File: src/rtl/expect_stim_gen.sv
// ---------------------------------------------------------------------------
// expect_stim_gen
//   Self-checking stimulus driver for a downstream clocked a==b checker.
//   Each run has vec_count vectors. For every vector the module:
//     - presents an operand pair on a_out/b_out,
//     - strobes ctrl_out for one cycle,
//     - waits up to TIMEOUT cycles for the checker's verdict,
//     - scores that verdict against the expected outcome.
//   Vectors chosen by err_every get a deliberate mismatch (b = a ^ 1).
//
// Handshake: ctrl_out is a one-cycle arm strobe and has no back-pressure.
//   The checker answers with a one-cycle resp_valid pulse that carries
//   resp_pass. A pulse counts only while the FSM is in WAIT, i.e. from the
//   cycle after the strobe up to and including the TIMEOUT-th cycle.
//   Pulses at any other time are dropped.
//
// Parameters
//   DW       operand width
//   TIMEOUT  max WAIT cycles per vector (>=1)
//
// Ports
//   clk, rst          clock; synchronous active-high reset
//   start             begin a run (sampled only when idle)
//   vec_count         vectors per run; 0 means start is ignored
//   seed              base operand value (a_out = seed + vector index)
//   err_every         inject a mismatch on every Nth vector; 0 = never
//   resp_valid/pass   verdict pulse from the checker
//   a_out, b_out      operand pair
//   ctrl_out          arm strobe
//   busy, done        run in progress / one-cycle end-of-run pulse
//   pass_cnt, fail_cnt, mism_cnt, tmo_cnt
//                     saturating 16-bit result counters
//   dbg_state         current FSM state, for observation
//   aborted           only when EXPECT_STOP_ON_MISMATCH_EN is defined
//
// Build option: EXPECT_STOP_ON_MISMATCH_EN
//   When defined, the first unexpected verdict or timeout ends the run at once
//   and sets the sticky 'aborted' output.
// ---------------------------------------------------------------------------
module expect_stim_gen #(
  parameter int DW      = 32,
  parameter int TIMEOUT = 15
) (
  input  logic          clk,
  input  logic          rst,
  input  logic          start,
  input  logic [7:0]    vec_count,
  input  logic [DW-1:0] seed,
  input  logic [7:0]    err_every,
  input  logic          resp_valid,
  input  logic          resp_pass,
  output logic [DW-1:0] a_out,
  output logic [DW-1:0] b_out,
  output logic          ctrl_out,
  output logic          busy,
  output logic          done,
  output logic [15:0]   pass_cnt,
  output logic [15:0]   fail_cnt,
  output logic [15:0]   mism_cnt,
  output logic [15:0]   tmo_cnt,
  output logic [2:0]    dbg_state
`ifdef EXPECT_STOP_ON_MISMATCH_EN
  ,
  output logic          aborted
`endif
);

  localparam int TW = $clog2(TIMEOUT + 1);

  typedef enum logic [2:0] {
    S_IDLE  = 3'd0,
    S_LOAD  = 3'd1,
    S_DRIVE = 3'd2,
    S_WAIT  = 3'd3,
    S_FIN   = 3'd4
  } state_t;

  state_t        state_q, state_d;
  logic [7:0]    vcnt_q, vcnt_d;
  logic [7:0]    ev_q, ev_d;
  logic [DW-1:0] seed_q, seed_d;
  logic [7:0]    idx_q, idx_d;
  logic [7:0]    dn_q, dn_d;
  logic [DW-1:0] a_q, a_d;
  logic [DW-1:0] b_q, b_d;
  logic          exp_q, exp_d;
  logic [TW-1:0] timer_q, timer_d;
  logic [15:0]   pass_q, pass_d;
  logic [15:0]   fail_q, fail_d;
  logic [15:0]   mism_q, mism_d;
  logic [15:0]   tmo_q, tmo_d;
`ifdef EXPECT_STOP_ON_MISMATCH_EN
  logic          aborted_q, aborted_d;
  logic          bad;
`endif

  logic load_en;
  logic vec_end;
  logic inj;

  function automatic logic [15:0] sat_inc(input logic [15:0] c);
    return (c == 16'hFFFF) ? c : c + 16'd1;
  endfunction

  always_comb begin
    state_d = state_q;
    vcnt_d  = vcnt_q;
    ev_d    = ev_q;
    seed_d  = seed_q;
    idx_d   = idx_q;
    dn_d    = dn_q;
    a_d     = a_q;
    b_d     = b_q;
    exp_d   = exp_q;
    timer_d = timer_q;
    pass_d  = pass_q;
    fail_d  = fail_q;
    mism_d  = mism_q;
    tmo_d   = tmo_q;
    load_en = 1'b0;
    vec_end = 1'b0;
    inj     = 1'b0;
`ifdef EXPECT_STOP_ON_MISMATCH_EN
    aborted_d = aborted_q;
    bad       = 1'b0;
`endif

    case (state_q)
      S_IDLE: begin
        if (start && (vec_count != 8'd0)) begin
          state_d = S_LOAD;
          vcnt_d  = vec_count;
          ev_d    = err_every;
          seed_d  = seed;
          idx_d   = 8'd0;
          dn_d    = err_every;
          pass_d  = 16'd0;
          fail_d  = 16'd0;
          mism_d  = 16'd0;
          tmo_d   = 16'd0;
          load_en = 1'b1;
`ifdef EXPECT_STOP_ON_MISMATCH_EN
          aborted_d = 1'b0;
`endif
        end
      end
      S_LOAD: state_d = S_DRIVE;
      S_DRIVE: begin
        state_d = S_WAIT;
        timer_d = TW'(1);
      end
      S_WAIT: begin
        // A verdict on the last allowed cycle takes priority over the timeout.
        if (resp_valid) begin
          vec_end = 1'b1;
          if (resp_pass) pass_d = sat_inc(pass_q);
          else           fail_d = sat_inc(fail_q);
          if (resp_pass != exp_q) begin
            mism_d = sat_inc(mism_q);
`ifdef EXPECT_STOP_ON_MISMATCH_EN
            bad = 1'b1;
`endif
          end
        end else if (timer_q == TW'(TIMEOUT)) begin
          vec_end = 1'b1;
          tmo_d   = sat_inc(tmo_q);
`ifdef EXPECT_STOP_ON_MISMATCH_EN
          bad = 1'b1;
`endif
        end else begin
          timer_d = timer_q + TW'(1);
        end

        if (vec_end) begin
          if ((idx_q + 8'd1) == vcnt_q) begin
            state_d = S_FIN;
          end else begin
            state_d = S_LOAD;
            idx_d   = idx_q + 8'd1;
            load_en = 1'b1;
          end
`ifdef EXPECT_STOP_ON_MISMATCH_EN
          if (bad) begin
            state_d   = S_FIN;
            idx_d     = idx_q;
            load_en   = 1'b0;
            aborted_d = 1'b1;
          end
`endif
        end
      end
      S_FIN:   state_d = S_IDLE;
      default: state_d = S_IDLE;
    endcase

    // The operands are computed on entry to LOAD, so they are already valid
    // during the LOAD cycle. They stay unchanged until the next entry.
    // The injection down-counter reloads when it fires, so every
    // err_every-th vector carries the mismatch.
    if (load_en) begin
      inj   = (ev_d != 8'd0) && (dn_d == 8'd1);
      a_d   = seed_d + DW'(idx_d);
      b_d   = inj ? (a_d ^ DW'(1)) : a_d;
      exp_d = ~inj;
      dn_d  = inj ? ev_d : (dn_d - 8'd1);
    end
  end

  always_ff @(posedge clk) begin
    if (rst) begin
      state_q <= S_IDLE;
      vcnt_q  <= '0;
      ev_q    <= '0;
      seed_q  <= '0;
      idx_q   <= '0;
      dn_q    <= '0;
      a_q     <= '0;
      b_q     <= '0;
      exp_q   <= 1'b0;
      timer_q <= '0;
      pass_q  <= '0;
      fail_q  <= '0;
      mism_q  <= '0;
      tmo_q   <= '0;
`ifdef EXPECT_STOP_ON_MISMATCH_EN
      aborted_q <= 1'b0;
`endif
    end else begin
      state_q <= state_d;
      vcnt_q  <= vcnt_d;
      ev_q    <= ev_d;
      seed_q  <= seed_d;
      idx_q   <= idx_d;
      dn_q    <= dn_d;
      a_q     <= a_d;
      b_q     <= b_d;
      exp_q   <= exp_d;
      timer_q <= timer_d;
      pass_q  <= pass_d;
      fail_q  <= fail_d;
      mism_q  <= mism_d;
      tmo_q   <= tmo_d;
`ifdef EXPECT_STOP_ON_MISMATCH_EN
      aborted_q <= aborted_d;
`endif
    end
  end

  assign a_out     = a_q;
  assign b_out     = b_q;
  assign ctrl_out  = (state_q == S_DRIVE);
  assign busy      = (state_q != S_IDLE);
  assign done      = (state_q == S_FIN);
  assign pass_cnt  = pass_q;
  assign fail_cnt  = fail_q;
  assign mism_cnt  = mism_q;
  assign tmo_cnt   = tmo_q;
  assign dbg_state = state_q;
`ifdef EXPECT_STOP_ON_MISMATCH_EN
  assign aborted   = aborted_q;
`endif

endmodule

File: config.mk
export PLATFORM = asap7
export DESIGN_NAME = expect_stim_gen
export DESIGN_NICKNAME = d
export VERILOG_FILES = /design/src/rtl/expect_stim_gen.sv
export SDC_FILE = /design/constraint.sdc
export NUM_CORES = 1
export LEC_CHECK = 0
export ABC_AREA = 1
export BUFFER_PORTS_ARGS = -buffer_cell BUFx3_ASAP7_75t_R
export CAP_MARGIN = 0
export CORE_MARGIN = 2
export CORE_UTILIZATION = 37
export CORNER = BC
export CTS_BUF_LIST = BUFx8_ASAP7_75t_R
export CTS_CLUSTER_SIZE = 28
export DETAILED_ROUTE_END_ITERATION = 8
export GPL_TIMING_DRIVEN = 0
export PLACE_DENSITY_LB_ADDON = 0.2
export SETUP_SLACK_MARGIN = 5.0
export SKIP_CTS_REPAIR_TIMING = 1
export SLEW_MARGIN = 20
export SYNTH_ARGS = -nofsm -noshare
export SYNTH_HDL_FRONTEND = slang
export SYNTH_SLANG_ARGS = --single-unit
File: constraint.sdc
# times in ps, capacitances in fF
create_clock -name clk -period 410 [get_ports clk]
set_clock_uncertainty 5 [all_clocks]
set_input_delay 20.5 -clock clk [delete_from_list [all_inputs] [get_ports clk]]
set_output_delay 20.5 -clock clk [all_outputs]
set_load 1 [all_outputs]
## Word-level counts from Yosys, hierarchy flattened

Index checks and enable logic that the tools add are counted.

- Flip-flop bits (word level): 200
- Input bits: 53
- Output and inout bits: 134

- Add/sub/neg operators: 8
- Equal/unequal tests: 25
- Muxes and demuxes: 44
- Bitwise operators: 2
- Reduce and logical (&&, ||, !) cells: 15

Operators by type and width:

| cell | number |
|---|---|
| $mux 16 | 13 |
| $pmux 16 s2 | 4 |
| $mux 8 | 9 |
| $add 16x1->16 const B | 4 |
| $eq 16x16->1 const B | 4 |
| $mux 32 | 2 |
| $add 32x8->32 | 1 |
| $ne 2x2->1 const B | 13 |
| $reduce_and 5->1 | 4 |
| $pmux 8 s2 | 1 |
| $reduce_bool 8->1 | 2 |
| $pmux 3 s4 | 1 |
| $mux 3 | 3 |
| $add 8x1->8 const B | 1 |
| $eq 8x1->1 const B | 1 |
| $eq 8x8->1 | 1 |
| $mux 4 | 2 |
| $pmux 4 s2 | 1 |
| $sub 8x1->8 const B | 1 |
| $mux 1 | 7 |
| $eq 3x2->1 const B | 2 |
| $add 4x1->4 const B | 1 |
| $eq 4x4->1 const B | 1 |
| $reduce_and 2->1 | 2 |
| other kinds (10) | 13 |

## Longest topological paths before layout

Gate-level depths: netlist of run 1.

- Depth after elaboration: 9
- Gate-level depth with buffers: 24

## Worst setup path after synthesis of run 1

Ideal clock, no wire load.

- Path type: reg-to-reg
- Start point: register idx_q[2]
- End point: register a_q[16], in the netlist a_out[16]
- Library setup time: 15.1 ps
- Arrival: 404.3 ps
- Setup slack: -14.3 ps
- Cell stages (with the launch flop): 21
- Path buffers: 1
- Cells stage by stage: DFFHQNx1 > NOR2x1 > NAND3x1 > NOR2x2 > NAND2x1 > AOI21x1 > NOR2x1 > NOR3x1 > OAI21x1 > BUFx6f > OAI21x1 > NAND2x1 > INVx1 > FAx1 > AOI21x1 > OAI21x1 > NOR2x1 > OAI21x1 > NOR2x2 > XOR2x2 > OA21x2

- Word-level cells in the longest chain between the ends: 6
- Elaborated cells between the ends (all ways): 10

Ends and longest elaborated chain:

| item | RTL line | source |
|---|---|---|
| start: declaration | 82 | `logic [7:0] idx_q, idx_d;` |
| start signal: assignment | 233 | `idx_q <= idx_d;` |
| $add 8x1->8 | 175, 179 |  |
| $eq 8x8->1 | 175 | `if ((idx_q + 8'd1) == vcnt_q) begin` |
| $mux 8 | 175 |  |
| $mux 8 | 174 | `if (vec_end) begin` |
| $pmux 8 s2 | 128 | `case (state_q)` |
| $add 32x8->32 | 202 | `a_d = seed_d + DW'(idx_d);` |
| end signal: assignment | 217 | `a_q <= '0;` |
| end signal: assignment | 235 | `a_q <= a_d;` |
| end: declaration | 84 | `logic [DW-1:0] a_q, a_d;` |

Parallel ways exist; a longest one is shown, timed or not.
A chain may end at the register's enable or synchronous reset.

## Worst setup path after layout of run 1

- Start point: register idx_q[0]
- End point: register a_q[25], in the netlist a_out[25]

The elaborated chain is that of the path after synthesis.

==> results.sh, run 1 <==
export IMPL_status="finished with violations"
export IMPL_violations="negative setup slack"
export IMPL_setup_viol=14
export IMPL_worst_setup_path_type="flip-flop to flip-flop"
export IMPL_dieWidth_um=24.28
export IMPL_final_cell_mix="228 x INVx1, 223 x BUFx3, 167 x DFFHQNx1"
export IMPL_slew_violations=0
export IMPL_tritoncts="built"
export IMPL_p_per_area_nw_per_um2=10050
export IMPL_nNetsFinal=1674
export IMPL_rows=74
export IMPL_io_pins=187
export IMPL_critPathLaunchType="flip-flop"
export IMPL_clk_pin_slew_worst_paths_ps=14
export IMPL_clock_sinks=169
export IMPL_vias_per_cell=6.547
export IMPL_endpoint_kind="flip-flop"
export IMPL_drive_gt1_share_pct=43.91
export IMPL_grt_pass1_wl_um=5776
export IMPL_drc=0
export IMPL_drt_iter0_markers=146
export IMPL_synth_seq_cells=169
export IMPL_synth_nets=1381
export IMPL_r2r_slack_ps=-12
export IMPL_synth_top_area_share_pct=32.38
export IMPL_core_um2=403.5
export IMPL_ys_flop_type="DFFHQNx1"
export IMPL_syn_area_um2=152.2
export IMPL_tns_ps=-89.95
export IMPL_numCtsBuffers=17
export IMPL_vias=11660
export IMPL_synthArstFlopShare_pct=0
export IMPL_period_share_pct=103.0
export IMPL_max_clock_path_buffers=2
export IMPL_hp_class="input pin to flip-flop"
export IMPL_clockRootBuffer="BUFx8"
export IMPL_ys_seq_area_share_pct=32.38
export IMPL_dieArea_um2=589.6
export IMPL_drt_first_pass_iters=4
export IMPL_wl_per_cell_um=2.203
export IMPL_max_freq_ghz=2.369
export IMPL_grt_total_usage_pct=7.883
export IMPL_cp_arrival_ps=456
export IMPL_cts_htree_levels=4
export IMPL_gp_congestion=0.5689
export IMPL_synthToLayoutAreaGrowth_pct=21.93
export IMPL_p_leak_uw=0.1233
export IMPL_hold_viol_final=0
export IMPL_place_port_buffers=186
export IMPL_ant_nets=0
export IMPL_syn_instance_count=1327
export IMPL_ys_warnings_count=1
export IMPL_synthTopCellsByArea="DFFHQNx1 32%, OA21x2 10%, NOR2x1 7.4%"
export IMPL_finish_utilization_pct=46.00
export IMPL_worst_slew_pin_slew_ps=55.91
export IMPL_cap_violations=0
export IMPL_grt_pass1_vias=10480
export IMPL_grt_start_max_net_pins=17
export IMPL_cp_max_fo=6
export IMPL_required_ps=444
export IMPL_grt_overflow_total=0
export IMPL_rsz0062_at_grt="true"
export IMPL_finalWirelength_um=3923
export IMPL_synth_cell_types=32
export IMPL_period_needed_ps=422.2
export IMPL_yosysTopAreaCell="DFFHQNx1"
export IMPL_initial_core_util_pct=37.72
export IMPL_syn_area_per_cell_um2=0.1147
export IMPL_fillerInstances=2210
export IMPL_relSlewSlack_pct=82.53
export IMPL_layout_commonest_cell="INVx1"
export IMPL_ir_drop_mv=3.302
export IMPL_dp_hpwl_um=3105
export IMPL_diodes=0
export IMPL_fin_ws_ps=-12.19
export IMPL_clk_latency_ps=51
export IMPL_die_height_um=24.28
per-stage QoR:
step           setup WS, ps  hold WS [ps]  total power, µW  area [µm²]  instances
4_1_cts              -45.71        -23.85             1853       177.7       1693
6_report             -12.19         2.129             1865       185.6       1781
5_1_grt              -29.83        0.1650             1924       185.6       1781
2_1_floorplan        -3.251         21.07             1208       152.4       1327
3_5_place_dp         -50.34         32.86             1364       173.0       1661
3_3_place_gp         -47.90         32.63             1362       173.0       1661
worst max-delay path, cell delays in order (launching register included):
cell      delay [ps]
DFFHQNx1          38
BUFx6f            16
NOR2x2            18
NAND2x2           16
OAI21x1           21
INVx2             12
OAI21x1           12
NAND2x1            8
NAND2x1           12
NOR3x1            21
OAI21x1           19
BUFx6f            17
OAI21x1           10
NAND2x1           14
INVx1             11
FAx1              25
AOI21x1           13
OAI21x1           20
NOR2x1            17
OAI21x1           22
BUFx6f            19
INVx4              6
NAND2x1            9
NAND3x1           10
AOI21x1           10
per-layer routing:
layer	share of wire, %	wire length [µm]	up-vias	global-route usage, %
M6	0	0	0	0
M5	3.3	129	0	1.865
M2	40	1579	6267	17.41
M4	8.2	320	104	3.164
M1	-	-	4765	-
M3	48	1893	525	15.86
M7	0	0	-	0
cell usage after synthesis (2+ instances only):
cell / count
OR5x1: 2
INVx1: 231
NAND3x1: 16
XOR2x2: 38
NOR3x1: 6
AND3x1: 71
BUFx6f: 2
NOR2x2: 6
AOI211x1: 4
NAND2x1: 89
OA211x2: 17
OA21x2: 156
XOR2x1: 3
AOI21x1: 63
BUFx2: 83
AND2x2: 53
AND4x1: 6
DFFHQNx1: 169
OR2x2: 24
OAI21x1: 51
XNOR2x2: 7
NAND2x2: 5
NOR2x1: 129
OR4x1: 5
AO21x1: 82
INVx2: 3
kinds of logic after synthesis:
group / Yosys count / synth area share (%)
buffers and inverters: 321 / 11.05
XOR/XNOR: 49 / 5.201
AO/OA/AOI/OAI: 374 / 25.75
flip-flops: 169 / 32.38
AND/OR/NAND/NOR: 413 / 25.49
adder cells (fa/ha/maj): 1 / 0.1341
final timing paths:
path | startpoint | to | depth (start not counted)
max | idx_q[0] | a_out[25] | 24
min reg2reg | tmo_cnt[14] | tmo_cnt[14] | 1
min | rst | tmo_cnt[14] | 5
max reg2reg | idx_q[0] | a_out[25] | 24
registers in the layout, indices dropped and copies added, names as in the netlist:
name / count
seed_q: 32
mism_cnt: 16
dn_q: 8
fail_cnt: 16
vcnt_q: 8
idx_q: 8
pass_cnt: 16
dbg_state: 3
a_out: 32
timer_q: 4
b_out: 1
ev_q: 8
tmo_cnt: 16
exp_q: 1
power breakdown:
group	total, µW	switching [µW]	internal (µW)
clock	502	232	270
combinational	621	310	311
sequential	742	31.3	711
cell type report:
type / instances / area, µm² / area share (%)
multi-input cells: 837 / 86.84 / 46.79
flip-flops and latches: 169 / 49.31 / 26.57
repair buffers: 274 / 23.46 / 12.64
inverters: 234 / 10.37 / 5.585
plain buffers: 87 / 6.619 / 3.566
well taps: 148 / 4.316 / 2.325
clock buffers: 24 / 4.199 / 2.262
clock inverters: 8 / 0.4957 / 0.2671
Note: power is estimated with default switching activity, not from simulation.
==> run 2, diff against run 1 <==
--- a/config.mk
+++ b/config.mk
@@ -5,7 +5,6 @@
 export SDC_FILE = /design/constraint.sdc
 export NUM_CORES = 1
 export LEC_CHECK = 0
-export ABC_AREA = 1
 export BUFFER_PORTS_ARGS = -buffer_cell BUFx3_ASAP7_75t_R
 export CAP_MARGIN = 0
 export CORE_MARGIN = 2
==> results.sh, run 2 <==
export IMPL_status="finished with violations"
export IMPL_violations="negative setup slack"
export IMPL_syn_instance_count=1203
export IMPL_syn_area_um2=146.5
export IMPL_dieArea_um2=571.0
export IMPL_max_freq_ghz=2.215
export IMPL_rsz0062_at_grt="true"
export IMPL_tritoncts="built"
export IMPL_ys_flop_type="DFFHQNx1"
export IMPL_initial_core_util_pct=37.49
export IMPL_nNetsFinal=1541
export IMPL_finalWirelength_um=4035
export IMPL_synth_seq_cells=169
export IMPL_synth_cell_types=49
export IMPL_core_um2=390.6
export IMPL_rows=73
export IMPL_relSlewSlack_pct=82.74
export IMPL_post_synth_top_count_cell="DFFHQNx1"
export IMPL_final_cell_mix="223 x BUFx3, 168 x DFFHQNx1, 132 x INVx1"
export IMPL_synth_nets=1257
export IMPL_p_per_area_nw_per_um2=9719
export IMPL_synthTopCellsByArea="DFFHQNx1 34%, NAND2x1 5.7%, AO21x1 4.8%"
export IMPL_yosysTopAreaCell="DFFHQNx1"
export IMPL_cp_buffers_inverters=5
export IMPL_crit_slowest_cell="DFFHQNx1"
export IMPL_cts_htree_levels=4
export IMPL_path_depth=19
export IMPL_synth_common_cells="169 x DFFHQNx1, 133 x INVx1, 96 x NAND2x1"
export IMPL_clockRootBuffer="BUFx8"
export IMPL_clk_latency_ps=52
export IMPL_grt_total_usage_pct=8.277
export IMPL_io_pins=187
export IMPL_period_share_pct=110.1
export IMPL_drive_gt1_share_pct=43.73
export IMPL_vias_per_cell=7.244
export IMPL_grt_pass1_wl_um=5888
export IMPL_ir_drop_mv=2.844
export IMPL_die_height_um=23.90
export IMPL_layout_commonest_cell="BUFx3"
export IMPL_numCtsBuffers=17
export IMPL_period_needed_ps=451.4
export IMPL_drc=0
export IMPL_cap_violations=0
export IMPL_cp_arrival_ps=494
export IMPL_place_port_buffers=185
export IMPL_diodes=0
export IMPL_clock_sinks=169
export IMPL_clk_pin_slew_worst_paths_ps=15
export IMPL_grt_pass1_vias=10440
export IMPL_cp_max_fo=8
export IMPL_ant_nets=0
export IMPL_synth_top_area_share_pct=33.65
export IMPL_drt_first_pass_iters=4
export IMPL_setup_viol=17
export IMPL_vias=11920
export IMPL_p_leak_uw=0.1247
export IMPL_ys_warnings_count=1
export IMPL_dpl_worst_slack_ps=-57.30
export IMPL_worst_setup_path_type="flip-flop to flip-flop"
export IMPL_synthToLayoutAreaGrowth_pct=22.74
export IMPL_worst_slew_pin_slew_ps=55.23
export IMPL_required_ps=453
export IMPL_cp_top_family="simple AND/OR/NAND/NOR gates"
export IMPL_drt_iter0_markers=168
export IMPL_endpoint_kind="flip-flop"
export IMPL_wl_per_cell_um=2.451
export IMPL_dieWidth_um=23.90
export IMPL_grt_start_max_net_pins=18
export IMPL_fin_ws_ps=-41.39
export IMPL_syn_area_per_cell_um2=0.1217
export IMPL_slowest_delay_ps=38
export IMPL_max_clock_path_buffers=2
export IMPL_holdPathStages=3
export IMPL_reg2reg_depth=19
export IMPL_dp_hpwl_um=3060
export IMPL_hp_class="input pin to flip-flop"
export IMPL_slew_violations=0
export IMPL_grt_overflow_total=0
export IMPL_hold_viol_final=0
export IMPL_placed_area_um2=167.0
export IMPL_crit_top_cell="BUFx6f"
export IMPL_synthArstFlopShare_pct=0
export IMPL_ys_seq_area_share_pct=33.65
export IMPL_final_area_um2=179.8
export IMPL_gp_congestion=0.5744
export IMPL_crit_chain="BUFx6f > OR5x1 > BUFx6f > XNOR2x1 > AND3x2 > AO31x2 > BUFx6f > OA33x2 > AND2x4 > INVx3 > FAx1 > OR2x4 > AO31x2 > OR5x1 > AO21x2 > BUFx3 > OR3x1 > AND2x2 > AO32x1"
export IMPL_critPathLaunchType="flip-flop"
[run 2: final cells by class]
cell class	instances	area, µm²
sequential	169	49.30
buffer	94	7.932
clock buffer	18	3.149
fill	2077	210.9
clock inverter	14	2.595
tap	146	4.257
timing repair buffer	265	22.45
multi-input combinational	806	84.16
inverter	134	5.919
[run 2: metal layers]
layer,vias to the layer above,GRT usage [%],part of all wire [%],wire (µm)
M6,0,0,0,0
M1,4607,-,-,-
M2,6525,19.12,41,1670
M7,-,0,0,0
M4,132,3.550,9.3,377
M5,0,2.408,3.5,142
M3,659,15.46,46,1843
[run 2: final timing paths]
check	endpoint	slack (ps)	from
worst min-delay path	seed_q[11]	3	seed[11]
worst max register to register	a_out[28]	-41	idx_q[1]
worst max-delay path	a_out[28]	-41	idx_q[1]
worst min register to register	tmo_cnt[15]	35	tmo_cnt[15]
[run 2: worst reg2reg max path, delay by kind of cell, from the launching register on]
kind            cells  stage delay [ps]
xor+xnor            1               18
compound gates      5              113
simple gates        7              186
fa+ha+maj           1               18
flops               1               38
buf+inv             5               70
[run 2: metrics by stage]
stage,hold WS [ps],instances,TNS [ps],utilization (%),total power [µW]
after detailed placement,34.34,1534,-647.0,42.75,1238
after CTS,-19.52,1566,-608.6,44.22,1737
final,3.100,1646,-480.3,46.02,1747
after global placement,33.62,1534,-643.6,42.75,1237
after global routing,1.327,1646,-659.5,46.02,1794
after floorplan,26.58,1203,-182.2,-,1118
[run 2: report_power, final]
| part | leakage, µW | switching, µW | internal (µW) |
|---|---|---|---|
| clock network | 0.00405 | 284 | 229 |
| registers | 0.0277 | 24.7 | 683 |
| logic | 0.0929 | 264 | 263 |
| total | 0.125 | 573 | 1170 |
[run 2: cells by family (layout without fill, tap and decap cells)]
group | Yosys count | count (layout) | share of synthesized area (%)
AO/OA/AOI/OAI | 291 | 291 | 22.21
XOR/XNOR | 48 | 48 | 5.296
adder cells (fa/ha/maj) | 3 | 3 | 0.3186
buffers and inverters | 228 | 525 | 9.308
flip-flops | 169 | 169 | 33.65
AND/OR/NAND/NOR | 464 | 464 | 29.22
